**src/rtl/fetch_unit_if.sv**
```systemverilog
// Fetch unit bus bundle.
// Groups the instruction-memory req/ack bus, the held-instruction outputs toward the
// control unit and the retire/next-PC inputs from the control unit and datapath.
//   master : the fetch unit (drives imem_req/imem_addr and the held-instruction outputs)
//   slave  : the surroundings (instruction memory, control unit, datapath)
interface fetch_unit_if;
  // Instruction memory request bus
  logic        imem_req;
  logic [31:0] imem_addr;
  logic        imem_ack;
  logic [31:0] imem_data;
  // Held instruction toward the control unit
  logic        inst_valid;
  logic [31:0] inst;
  logic [5:0]  opc;
  logic [5:0]  func;
  logic [31:0] pc;
  logic [31:0] pc_plus4;
  // Retire and next-PC selection
  logic        inst_taken;
  logic        jmp;
  logic        beq;
  logic        bne;
  logic        alu_zero;
  logic        inv_opcode;
  // Status
  logic        halted;
  logic [31:0] retired;

  modport master (
    output imem_req, imem_addr, inst_valid, inst, opc, func, pc, pc_plus4, halted, retired,
    input  imem_ack, imem_data, inst_taken, jmp, beq, bne, alu_zero, inv_opcode
  );

  modport slave (
    input  imem_req, imem_addr, inst_valid, inst, opc, func, pc, pc_plus4, halted, retired,
    output imem_ack, imem_data, inst_taken, jmp, beq, bne, alu_zero, inv_opcode
  );
endinterface

```
**src/rtl/fetch_unit.sv**
```systemverilog
// MIPS32 instruction fetch stage.
// Holds the PC, fetches one instruction per req/ack transaction, presents it with its
// opcode/function fields, and computes the next PC when the datapath retires it.
// An invalid opcode at retire stops fetch until reset.
// Ports:
//   clk  - clock, all state changes on the rising edge
//   rst  - synchronous active-high reset, overrides every other input
//   bus  - fetch_unit_if.master: imem req/addr/ack/data, held instruction outputs
//          (inst_valid, inst, opc, func, pc, pc_plus4), retire controls
//          (inst_taken, jmp, beq, bne, alu_zero, inv_opcode), halted, retired count
module fetch_unit #(
  parameter logic [31:0] RESET_PC = 32'h0040_0000
) (
  input logic          clk,
  input logic          rst,
  fetch_unit_if.master bus
);

  typedef enum logic [1:0] {
    StIdle,
    StFetch,
    StHold,
    StHalt
  } state_e;

  state_e      state_q;
  logic [31:0] pc_q;
  logic [31:0] inst_q;
  logic [31:0] retired_q;
  logic        req_q;
  logic        valid_q;
  logic        halted_q;

  logic [31:0] pc_plus4;
  logic [31:0] branch_off;
  logic        take_branch;
  logic [31:0] next_pc;

  assign pc_plus4    = pc_q + 32'd4;
  assign branch_off  = {{14{inst_q[15]}}, inst_q[15:0], 2'b00};
  assign take_branch = (bus.beq & bus.alu_zero) | (bus.bne & ~bus.alu_zero);

  // Only consumed on a retire in StHold, so garbage on the controls elsewhere is harmless.
  always_comb begin
    next_pc = pc_plus4;
    if (bus.jmp) begin
      next_pc = {pc_plus4[31:28], inst_q[25:0], 2'b00};
    end else if (take_branch) begin
      next_pc = pc_plus4 + branch_off;
    end
  end

  always_ff @(posedge clk) begin
    if (rst) begin
      state_q   <= StIdle;
      pc_q      <= RESET_PC;
      inst_q    <= 32'h0;
      retired_q <= 32'h0;
      req_q     <= 1'b0;
      valid_q   <= 1'b0;
      halted_q  <= 1'b0;
    end else begin
      unique case (state_q)
        StIdle: begin
          state_q <= StFetch;
          req_q   <= 1'b1;
        end
        StFetch: begin
          // Request and address stay put until the memory acks.
          if (bus.imem_ack) begin
            inst_q  <= bus.imem_data;
            req_q   <= 1'b0;
            valid_q <= 1'b1;
            state_q <= StHold;
          end
        end
        StHold: begin
          if (bus.inst_taken) begin
            valid_q <= 1'b0;
            if (bus.inv_opcode) begin
              // pc and retired are frozen for debug.
              halted_q <= 1'b1;
              state_q  <= StHalt;
            end else begin
              pc_q      <= next_pc;
              retired_q <= retired_q + 32'd1;
              req_q     <= 1'b1;
              state_q   <= StFetch;
            end
          end
        end
        StHalt: begin
          state_q <= StHalt;
        end
        default: begin
          state_q <= StIdle;
        end
      endcase
    end
  end

  assign bus.imem_req   = req_q;
  assign bus.imem_addr  = pc_q;
  assign bus.inst_valid = valid_q;
  assign bus.inst       = inst_q;
  assign bus.opc        = inst_q[31:26];
  assign bus.func       = inst_q[5:0];
  assign bus.pc         = pc_q;
  assign bus.pc_plus4   = pc_plus4;
  assign bus.halted     = halted_q;
  assign bus.retired    = retired_q;

endmodule
```
**src/flat_wrapper.sv**
```systemverilog
// flat-port wrapper written by rule: the top's interface ports become plain ports
module fetch_unit_flat 
#(
  parameter logic [31:0] RESET_PC = 32'h0040_0000
)
  (clk, rst, bus_imem_req, bus_imem_addr, bus_inst_valid, bus_inst, bus_opc, bus_func, bus_pc, bus_pc_plus4, bus_halted, bus_retired, bus_imem_ack, bus_imem_data, bus_inst_taken, bus_jmp, bus_beq, bus_bne, bus_alu_zero, bus_inv_opcode);
  fetch_unit_if bus_i ();
  input logic clk;
  input logic rst;
  output wire logic [$bits(bus_i.imem_req)-1:0] bus_imem_req;
  output wire logic [$bits(bus_i.imem_addr)-1:0] bus_imem_addr;
  output wire logic [$bits(bus_i.inst_valid)-1:0] bus_inst_valid;
  output wire logic [$bits(bus_i.inst)-1:0] bus_inst;
  output wire logic [$bits(bus_i.opc)-1:0] bus_opc;
  output wire logic [$bits(bus_i.func)-1:0] bus_func;
  output wire logic [$bits(bus_i.pc)-1:0] bus_pc;
  output wire logic [$bits(bus_i.pc_plus4)-1:0] bus_pc_plus4;
  output wire logic [$bits(bus_i.halted)-1:0] bus_halted;
  output wire logic [$bits(bus_i.retired)-1:0] bus_retired;
  input wire logic [$bits(bus_i.imem_ack)-1:0] bus_imem_ack;
  input wire logic [$bits(bus_i.imem_data)-1:0] bus_imem_data;
  input wire logic [$bits(bus_i.inst_taken)-1:0] bus_inst_taken;
  input wire logic [$bits(bus_i.jmp)-1:0] bus_jmp;
  input wire logic [$bits(bus_i.beq)-1:0] bus_beq;
  input wire logic [$bits(bus_i.bne)-1:0] bus_bne;
  input wire logic [$bits(bus_i.alu_zero)-1:0] bus_alu_zero;
  input wire logic [$bits(bus_i.inv_opcode)-1:0] bus_inv_opcode;
  assign bus_imem_req = bus_i.imem_req;
  assign bus_imem_addr = bus_i.imem_addr;
  assign bus_inst_valid = bus_i.inst_valid;
  assign bus_inst = bus_i.inst;
  assign bus_opc = bus_i.opc;
  assign bus_func = bus_i.func;
  assign bus_pc = bus_i.pc;
  assign bus_pc_plus4 = bus_i.pc_plus4;
  assign bus_halted = bus_i.halted;
  assign bus_retired = bus_i.retired;
  assign bus_i.imem_ack = bus_imem_ack;
  assign bus_i.imem_data = bus_imem_data;
  assign bus_i.inst_taken = bus_inst_taken;
  assign bus_i.jmp = bus_jmp;
  assign bus_i.beq = bus_beq;
  assign bus_i.bne = bus_bne;
  assign bus_i.alu_zero = bus_alu_zero;
  assign bus_i.inv_opcode = bus_inv_opcode;
  fetch_unit #(.RESET_PC(RESET_PC)) u_core (.clk(clk), .rst(rst), .bus(bus_i));
endmodule
```
**config.mk**
```make
export PLATFORM = ihp-sg13g2
export DESIGN_NAME = fetch_unit_flat
export DESIGN_NICKNAME = d
export VERILOG_FILES = /design/src/rtl/fetch_unit_if.sv /design/src/rtl/fetch_unit.sv /design/src/flat_wrapper.sv
export SDC_FILE = /design/constraint.sdc
export NUM_CORES = 1
export LEC_CHECK = 0
export BUFFER_PORTS_ARGS = -buffer_cell sg13g2_buf_2
export CORE_MARGIN = 25
export CORE_UTILIZATION = 39
export DETAILED_ROUTE_END_ITERATION = 8
export PLACE_DENSITY_LB_ADDON = 0.25
export SLEW_MARGIN = 20
export SYNTH_ARGS = -nofsm -noshare
export SYNTH_HDL_FRONTEND = slang
export SYNTH_SLANG_ARGS = --single-unit
```
**constraint.sdc**
```tcl
create_clock -name clk -period 2.8 [get_ports clk]
set_input_delay 0.14 -clock clk [delete_from_list [all_inputs] [get_ports clk]]
set_output_delay 0.14 -clock clk [all_outputs]
set_load 0.005 [all_outputs]
```
==> results of run 1 <==
[critical path, delay by kind of cell]
kind	cells	cell delay [ns]
buffers and inverters	4	0.66
and+or+nand+nor	11	1.88
muxes	1	0.13
[layer usage]
layer   up-vias  share of wire (%)  global-route usage, %
Metal1     4373                  -                      -
Metal2     3808                 51                   21.6
Metal3      249                 45                   14.4
Metal4        2                4.1                  0.276
Metal5        -              0.055                      0
[registers in the layout (all words and copies together), names as in the netlist]
register / flops
u_core.bus.retired: 32
u_core.bus.inst_valid: 1
u_core.bus.halted: 1
u_core.bus.imem_req: 1
u_core.state_q: 2
u_core.bus.imem_addr: 30
u_core.bus.inst: 32
[cell families (layout without fill, tap and decap cells)]
logic type | after synthesis | count (layout)
buffers and inverters | 194 | 426
AO/OA/AOI/OAI | 237 | 237
XOR/XNOR | 66 | 66
flip-flops | 99 | 99
multiplexers | 19 | 19
other | 2 | 105
AND/OR/NAND/NOR | 501 | 501
[timing repair]
| item | 4_1_cts | 5_1_grt |
|---|---|---|
| setup buffers | 0 | 5 |
| gates resized for setup | 0 | 1 |
| hold buffers | 23 | 4 |
| endpoints found under the hold margin | 23 | 4 |
| endpoints found under the setup margin | 0 | 9 |
[through the flow]
step                utilization [%]  cell area (µm²)  hold slack, ns
global route                   49.6            18000         0.00746
detailed placement             46.0            16700           0.307
global placement               46.0            16700           0.284
floorplan                         -            15100           0.246
finish                         49.6            18000          0.0250
CTS                            49.3            17800        0.000877
[layout make-up]
cell class | count | area [µm²] | share of cell area [%]
clock inverters | 13 | 70.8 | 0.394
flip-flops and latches | 99 | 4850 | 27.0
tie cells | 105 | 762 | 4.24
repair buffers | 354 | 3210 | 17.9
clock buffers | 17 | 749 | 4.17
multi-input cells | 823 | 8090 | 45.0
inverters | 42 | 229 | 1.27
[cells in the mapped netlist, types with 15 or more instances]
cell type / n / area (µm²)
a21oi_1: 104 / 943
a221oi_1: 19 / 276
a22oi_1: 26 / 282
and2_1: 31 / 281
buf_1: 131 / 951
buf_2: 15 / 136
dfrbpq_1: 99 / 4850
inv_1: 42 / 229
mux2_1: 16 / 290
nand2_1: 145 / 1050
nand3_1: 42 / 381
nand4_1: 16 / 174
nor2_1: 120 / 871
nor3_1: 37 / 336
o21ai_1: 76 / 689
or2_1: 18 / 163
xnor2_1: 43 / 624
xor2_1: 23 / 334
[power by group through the flow]
stage	clock (mW)	sequential (mW)	combinational, mW
detailed placement	0	2.00	0.275
floorplan	0	1.98	0.174
CTS	1.37	1.98	0.296
global placement	0	2.00	0.273
global route	1.43	1.99	0.335
finish	1.34	1.98	0.302
[final timing paths]
check / slack (ns) / cells past startpoint / to
setup reg to reg: 0.21 / 13 / u_core.bus.imem_addr[31]
setup / recovery: 0.18 / 16 / u_core.bus.retired[31]
hold / removal: 0.03 / 3 / u_core.bus.inst[10]
hold reg to reg: 0.32 / 2 / u_core.bus.inst[30]
==> summary.md, run 1 <==
The most common cell after layout, fill and taps aside was buf_2. The placed instance count was 1391. The start point of the worst min-delay path was bus_imem_data[10]. The run finished, with violations left. Clock-pin slew was measured on the worst setup and hold paths at 0.03 ns.

Cells with a size suffix above 1 make up 16.7% of the layout. Routed via count divided by cell count: 5.80. The critical path starts at bus_inst_taken. The kind of start point of the critical path was an input pin. The source-to-sink clock delay at the later pin of the worst-skew pair is 0.31 ns. Pin placement for this block handled 216 I/O pins. The logs give 0 for the number of routed nets with antenna violations and 0 for the number of remaining DRC errors. Clock tree synthesis found a total of 99 sinks. The total setup violations reported at the end of the flow came out at 0. The number of library cell types mapped by synthesis is 38, and the layout overhead on the synthesized area is 24.9%.

Fill cells in the final layout number 2237. The tools report the aggregate global routing overflow as 0. The clock tree buffer depth is 2, and the peak ir drop on the vdd network is 3830 µV.

The run gives 8432 as the vias after detailed routing. After synthesis, the largest family of logic cells by area is simple AND/OR/NAND/NOR gates. The die covers 0.0586 mm².

The signal on the critical path passes through dlygate4sd3_1, buf_2, nor2b_1, and4_2, nand4_1, buf_4, nor3_2, and4_1, and4_1, and2_1, nand3_1, buf_1, nor3_2, nand4_1, or2_1, mux2_1. The largest incremental delay on the critical path is 0.35 ns, and the time the worst path needs with I/O delays and setup is 2.62 ns. Across the placement rows, the number of tap cells is 0. Period utilization: 93.5%. In the synthesized netlist the dominant register cell turns out to be dfrbpq_1. The finished layout holds 1453 standard cells, fillers aside. The worst setup path is captured at a flip-flop. The logs give 1 for the synthesis warning total and 0.183 ns for the smallest setup slack after layout.

The kind of critical path is input pin to flip-flop. Total power for the finished layout comes to 3.62 mW. The count of final max-slew check failures was 0; the power density over the cells was 202 mW/mm². The number of antenna diodes in the final layout is 0. The max-fanout violation count is 1, and the synthesized netlist cell count is 1118. The area of the placeable core came out at 0.0362 mm². The H-tree was split into 4 levels. Combinational logic is responsible for 8.3% of the overall power. After synthesis the cells add up to 0.0144 mm².

The biggest fanout along the worst timing path is 4, and the highest clock rate is 0.382 GHz. Net switching power: 672 µW. At the pin with the least slew margin, the transition time is 0.470 ns. The initial utilization of the core area, before any placement, comes to 39.7%.

The relative slew slack was 81.2%; the xor and xnor fraction of the mapped netlist area was 6.67%. The detailed router finished its first iteration with 516 violations. TritonCTS built the clock tree.

The global-route usage over all layers came out at 8.89%. The placement row count was 50. The maximum number of pins on one net before global-route repair was 17. In this run the tool buffered the top-level ports with 209 buffer cells.

The synthesized netlist devotes 16.3% of its cell area to compound gates. Of the total power, the share spent switching nets is 18.6%. In the synthesized netlist, mux cells make up 2.82% of the area. Averaged over all synthesized cells, the footprint is 12.9 µm².

At the worst endpoint, the arrival time is 2.80 ns. From left edge to right edge, the die measures 242 µm. The run gives 33.7% as the share of the yosys chip area belonging to registers.

The run gives 2.99 ns as the required arrival time at the worst endpoint. Register bit count reported by yosys: 99. The run gives 17 as the number of clock buffers inserted by TritonCTS. In this run the critical register-to-register path is launched from u_core.bus.imem_addr[3].

Average detailed-routed wire length per instance: 27.6 µm. The via count of the first global-routing pass is 8243. The run gives 2.95 mW as the design internal power. The initial antenna violation count was 0. The type of the most critical hold path was input pin to flip-flop. The final-report hold violation count came out at 0.

The basic-gate share of the synthesized area counting and, or, nand and nor cells works out to 30.5%. For the final weighted congestion in routability-driven placement, the log shows 0.565. The estimated wirelength of the detail-placed design is 32900 µm. The detailed router put a total of 20400 µm of wire on Metal2. The final layout contains 1483 nets. The checks that failed: max-fanout violations.

The clock tree root buffer cell was buf_8. The global-route wire length before repair was 59300 µm. The tool flagged a number of max-cap violations equal to 0. In this run, the clock network consumes 36.9% of the power. On the final layout, the worst clock skew is 0.0142 ns. Summed over all nets, wire length on Metal3 after detailed routing comes to 18000 µm. The run gives 54.8% as the share of total power in sequential cells. Timing analysis after detailed placement gives a worst setup slack of 0.0863 ns. Summed over all nets, wire length on Metal4 after detailed routing comes to 1650 µm.

For the final routed database, the setup TNS stands at 0 ns. In the layout the commonest cells are buf_2 (209), nand2_1 (145), nor2_1 (120). The first TritonRoute pass finished after 4 iterations. The slowest cell on the critical path was dlygate4sd3_1.

The overall die height was 242 µm; the cell leakage power was 1210 nW. Summed over all layers, the routed wires come to 40100 µm.
Power figures use the tool's default switching activity.
==> inputs of run 2 (changes only) <==
Settings changed: ABC_CLOCK_PERIOD_IN_PS set to 2800, CELL_PAD_IN_SITES_DETAIL_PLACEMENT set to 0, CELL_PAD_IN_SITES_GLOBAL_PLACEMENT set to 1.
==> summary.md, run 2 (synthesis results as in run 1) <==
The run finished, with violations left. The final reports fail on max-fanout violations. The worst setup path is launched from a flip-flop. For the area of the die, the log shows 0.0586 mm² (unchanged). The global-route usage over all layers was 9.02% (+0.14 points).

Start point of the worst min-delay path: bus_imem_data[10]. The tools report the relative slew slack as 86.8% (+5.6 points). The period utilization was 93.5% (about the same); the slew of the pin with the lowest slew margin was 0.331 ns (-0.140 ns).

The highest clock rate came out at 0.382 GHz (about the same). TritonCTS built the clock tree. The most common cell after layout, fill and taps aside was buf_2. Total setup violations reported at the end of the flow: 0 (unchanged). For the detailed-routing iteration count for the pre-antenna-repair pass, the log shows 4 (unchanged).

In this run the clock root is driven by a buf_8. Clock net sink count: 99 (unchanged). The clock-pin slew reported for the worst setup and hold paths after clock tree synthesis was 0.03 ns (about the same); the total design power was 3.62 mW (about the same). The min-delay analysis places its worst path in the category input pin to flip-flop.

The final design area excluding fillers is 0.0179 mm² (-0.35%). The slowest cell on the critical path is and4_1. The tools report the number of routed nets with antenna violations as 0 (unchanged).

The global-route wire length before repair is 60600 µm (+2.2%). The run gives 0.0166 mm² (-0.17%) as the cell area after placement. Number of clock buffers inserted by TritonCTS: 17 (unchanged). The initial antenna violation count was 0 (unchanged); the biggest fanout along the worst timing path was 6 (+2). The time the worst path needs with I/O delays and setup is 2.62 ns (+0.00112 ns), and the maximum number of pins on one net before global-route repair is 17 (unchanged). Number of tap cells added at floorplan: 0 (unchanged). The power density over the cells was 202 mW/mm² (+0.39%). The run gives 0 (unchanged) as the number of diodes added for antenna fixing. The logs give 216 (unchanged) for the number of top-level pins and 39.7% (unchanged) for the effective utilization at floorplan. The tools report the cell leakage power as 1210 nW (about the same). The average detailed-routed wire length per instance works out to 27.9 µm (+1.2%). The aggregate global routing overflow came out at 0 (unchanged). The flop-to-flop setup slack was 0.18 ns (-0.03 ns); the via count of the first global-routing pass was 8444 (+2.4%). The routed via count divided by cell count is 5.75 (-0.87%). The top cell types in the final layout, fill and taps aside, are buf_2 (211), nand2_1 (144), nor2_1 (120). The run gives 3660 µV (-4.5%) as the peak ir drop on the vdd network. The number of max-capacitance violations reported is 0 (unchanged). For the detailed-route wire length, the log shows 40400 µm (+0.74%). The tools report the final-report hold violation count as 0 (unchanged).

The layout overhead on the synthesized area was 24.5%. The critical path goes through nor2b_2, and4_2, nand4_1, buf_2, nor3_2, and4_1, and4_1, and2_1, nand3_1, nor3_2, nand4_1, or2_1, mux2_1. The count of filler cells inserted in the layout was 2250 (+0.58%).

The count of final max-slew check failures was 0 (unchanged). The floorplan die width works out to 242 µm (unchanged). The run gives 2 (unchanged) as the clock tree buffer depth.

The kind of critical path is flip-flop to flip-flop. For the estimated wirelength of the detail-placed design, the log shows 33200 µm (+0.95%). The tools report the area of the placeable core as 0.0362 mm² (unchanged).

In this run the critical register-to-register path is launched from u_core.state_q[1]. The placement row count was 50 (unchanged); the largest incremental delay on the critical path was 0.25 ns (-0.10 ns). The overall die height is 242 µm (unchanged), and the fraction of final layout cells with drive strength greater than 1 is 16.9% (+0.21 points).

For the max-fanout violation count, the log shows 1 (unchanged). The worst setup path is captured at a flip-flop. The number of remaining DRC errors was 0 (unchanged); the worst setup skew after layout was 0.00712 ns (-0.00709 ns). The worst hold margin was 0.0135 ns (-0.0115 ns); the vias after detailed routing was 8324 (-1.3%). The arrival time of the worst setup path is 2.80 ns (about the same), and the count of routing violations after the opening detailed-route iteration is 459 (-11%).

The deepest level of the CTS H-tree is 4 (unchanged), and the quantity of I/O buffers inserted on ports is 209 (unchanged). The critical path starts at u_core.state_q[1]. The final core area utilization came out at 49.4% (-0.18 points). The final net count was 1477 (-0.40%). The final weighted congestion in routability-driven placement is 0.556 (-1.6%). The run gives 2.98 ns (about the same) as the required arrival time at the worst endpoint. The source-to-sink clock delay at the later pin of the worst-skew pair was 0.30 ns (about the same).
[run 2: final cells by class]
cell class                 count  area, µm²  share of cell area, %
tie                          105        762                   4.26
timing repair buffer         348       3140                   17.5
inverter                      42        229                   1.28
multi-input combinational    823       8100                   45.3
clock inverter                13       70.8                  0.395
clock buffer                  17        749                   4.19
sequential                    99       4850                   27.1
[run 2: critical path, delay by kind of cell, from the launching register on]
kind / cells / cell delay (ns)
flip-flops: 1 / 0.22
buffers and inverters: 1 / 0.12
AND/OR/NAND/NOR: 11 / 2.03
multiplexers: 1 / 0.13
[run 2: stage by stage]
step	setup WS [ns]	cells	TNS, ns
2_1_floorplan	0.392	1221	0
4_1_cts	0.110	1439	0
5_1_grt	-0.00112	1447	-0.00121
3_5_place_dp	0.123	1388	0
3_3_place_gp	0.110	1388	0
6_report	0.181	1447	0
[run 2: what timing repair did]
item,4_1_cts,5_1_grt
endpoints found under the setup margin,0,7
endpoints found under the hold margin,21,4
hold buffers,21,4
setup buffers,0,4
resized for setup,0,3
[run 2: metal layers]
metal / wire length [µm] / track usage (%)
Metal2: 19700 / 21.0
Metal3: 19500 / 15.6
Metal4: 1080 / 0
Metal5: 63 / 0
[run 2: where the power goes]
part	total, mW	switching [mW]	internal (mW)
sequential	1.98	0.0286	1.95
clock	1.34	0.471	0.870
combinational	0.298	0.175	0.123
total	3.62	0.675	2.95
[run 2: final timing paths]
| path | cells after the start | end |
|---|---|---|
| max | 13 | u_core.bus.retired[31] |
| min | 3 | u_core.bus.inst[10] |
| max reg2reg | 13 | u_core.bus.retired[31] |
| min reg2reg | 2 | u_core.bus.halted |
==> inputs of run 3 (changes only) <==
Settings changed: CORE_UTILIZATION 39 to 42.
==> summary.md, run 3 (synthesis results as in run 1) <==
The run finished, with violations left. The checks that failed: max-fanout violations. The fraction of final layout cells with drive strength greater than 1 is 16.9% (about the same), and the number of top-level pins is 216 (unchanged).

The final non-filler cell total is 1442 (-0.35%), and the global-route usage over all layers is 9.42% (+0.39 points). The power density over the cells was 203 mW/mm² (+0.25%). Final net count: 1472 (-0.34%). The area growth from synthesis to layout is 24.2%.

The average detailed-routed wire length per instance works out to 27.9 µm (-0.12%). The logs give 83.8% (-3.1 points) for the relative slew slack and 1384 (-0.29%) for the placed instance count. The number of routed nets with antenna violations was 0 (unchanged). The via count of the first global-routing pass is 8302 (-1.7%).

The smallest setup slack after layout is 0.163 ns (-0.0188 ns). The run gives 4 (unchanged) as the deepest level of the CTS H-tree. The floorplan die width is 235 µm (-2.9%), and the length in cells of the worst reg-to-reg path is 13 (unchanged). The cell leakage power was 1050 nW (-14%); the initial antenna violation count was 0 (unchanged). The number of diodes added for antenna fixing came out at 0 (unchanged). The kind of capture point of the worst setup path was a flip-flop. The overall die height is 235 µm (-2.9%). The run gives 0 (unchanged) as the number of max-capacitance violations reported. In the layout the commonest cells are buf_2 (211), nand2_1 (145), nor2_1 (120). The required arrival time at the worst endpoint was 2.98 ns (about the same); the estimated wirelength of the detail-placed design was 33000 µm (-0.69%). The final total negative setup slack was 0 ns (unchanged); the quantity of I/O buffers inserted on ports was 209 (unchanged). The total design power was 3.62 mW (about the same). By startpoint and endpoint, the worst setup path is classified as flip-flop to flip-flop. TritonCTS built the clock tree. The aggregate global routing overflow is 0 (unchanged), and the number of remaining DRC errors is 0 (unchanged). For the area of the placeable core, the log shows 0.0334 mm² (-7.6%).

The time the worst path needs with I/O delays and setup is 2.64 ns (+0.0188 ns). The run gives 40200 µm (-0.46%) as the detailed-route wire length. The final core area utilization was 53.4% (+3.9 points). For the final-report hold violation count, the log shows 0 (unchanged). The run gives 2036 (-9.5%) as the count of filler cells inserted in the layout.

The tools report the start point of the critical path as u_core.bus.imem_addr[2]. The tools report the area of the die as 0.0552 mm² (-5.7%). For the effective utilization at floorplan, the log shows 43.0% (+3.3 points). Leaving out fill and tap cells, the most frequent cell in the layout is buf_2.

The worst hold margin was 0.0202 ns (+0.00666 ns); the placement row count was 48 (-4.0%). Total setup violations reported at the end of the flow: 0 (unchanged). The vias after detailed routing was 8348 (+0.29%). The end of the critical path was u_core.bus.imem_addr[31]. The logs give 2 (unchanged) for the clock tree buffer depth and 495 (+7.8%) for the count of routing violations after the opening detailed-route iteration. For the max-fanout violation count, the log shows 1 (unchanged). Final weighted congestion in routability-driven placement: 0.554 (-0.31%). The period utilization was 94.2% (+0.67 points); the highest clock rate was 0.379 GHz (-0.71%). For the flop-to-flop setup slack, the log shows 0.16 ns (-0.02 ns).

The arrival time of the worst setup path was 2.82 ns (+0.02 ns); the count of final max-slew check failures was 0 (unchanged). The clock tree root buffer cell was buf_8. The run gives 0.0166 mm² (-0.16%) as the cell area after placement. The worst setup path is launched from a flip-flop. For the number of tap cells added at floorplan, the log shows 0 (unchanged). The clock net sink count is 99 (unchanged), and the worst setup skew after layout is 0.00543 ns (-0.00169 ns). The routed via count divided by cell count is 5.79 (+0.64%).

The number of clock buffers inserted by TritonCTS is 17 (unchanged). The detailed-routing iteration count for the pre-antenna-repair pass came out at 5 (+1). The logs give 2760 µV (-25%) for the peak ir drop on the vdd network and 0.30 ns (about the same) for the source-to-sink clock delay at the later pin of the worst-skew pair. The sequential standard cell area is 0.00485 mm² (unchanged), and the final design area excluding fillers is 0.0178 mm² (-0.27%). The slew of the pin with the lowest slew margin came out at 0.407 ns (+0.0765 ns). The type of the most critical hold path was input pin to flip-flop. Footprint of the multi-input gates: 0.00810 mm² (about the same). The worst register-to-register path ends at u_core.bus.imem_addr[31]. The logs give 17 (unchanged) for the maximum number of pins on one net before global-route repair and 0.0986 ns (-0.0241 ns) for the post-placement worst setup slack. In this run the critical register-to-register path is launched from u_core.bus.imem_addr[2]. The biggest fanout along the worst timing path is 8 (+2). The global-route wire length before repair was 59300 µm (-2.0%). Clock-pin slew reported for the worst setup and hold paths after clock tree synthesis: 0.03 ns (about the same).
run 3: layer usage:
| metal | routed length, µm | track usage [%] |
|---|---|---|
| Metal2 | 19800 | 21.7 |
| Metal4 | 1080 | 0.0951 |
| Metal3 | 19300 | 16.4 |
| Metal5 | 0 | 0 |
run 3: repair_timing:
item                                    4_1_cts  5_1_grt
hold buffers                                 21        3
endpoints found under the hold margin        21        3
gates resized for setup                       0        2
endpoints found under the setup margin        0       13
setup buffers                                 0        4
run 3: final cells by class:
class / instances / area share, %
timing repair buffer: 343 / 17.3
inverter: 42 / 1.28
clock buffer: 17 / 4.20
tie: 105 / 4.27
clock inverter: 13 / 0.397
multi-input combinational: 823 / 45.4
sequential: 99 / 27.2
run 3: how the worst min path moves through the flow:
| stage | startpoint | endpoint | slack (ns) | depth (start not counted) |
|---|---|---|---|---|
| 6_report | bus_imem_data[18] | u_core.bus.inst[18] | 0.02 | 3 |
| 5_1_grt | bus_imem_data[18] | u_core.bus.inst[18] | 0.001 | 3 |
| 4_1_cts | bus_imem_data[13] | u_core.bus.inst[13] | 0.0006 | 3 |
| 3_5_place_dp | u_core.bus.halted | u_core.bus.halted | 0.29 | 2 |
| 3_3_place_gp | u_core.bus.halted | u_core.bus.halted | 0.28 | 2 |
| 2_1_floorplan | bus_imem_data[0] | u_core.bus.inst[0] | 0.25 | 2 |
run 3: critical path, cell delays in order (launching register included):
cell	delay [ns]
dfrbpq_1	0.21
buf_1	0.15
and3_2	0.18
nor4_2	0.25
a221oi_1	0.18
nor3_1	0.21
or3_1	0.19
and4_2	0.26
or4_1	0.15
nand2_1	0.18
a22oi_1	0.15
mux2_1	0.19
o21ai_1	0.09
and3_1	0.13
run 3: power breakdown:
group          switching (mW)  internal (mW)
clock network           0.469          0.869
logic                   0.176          0.122
registers              0.0299           1.95
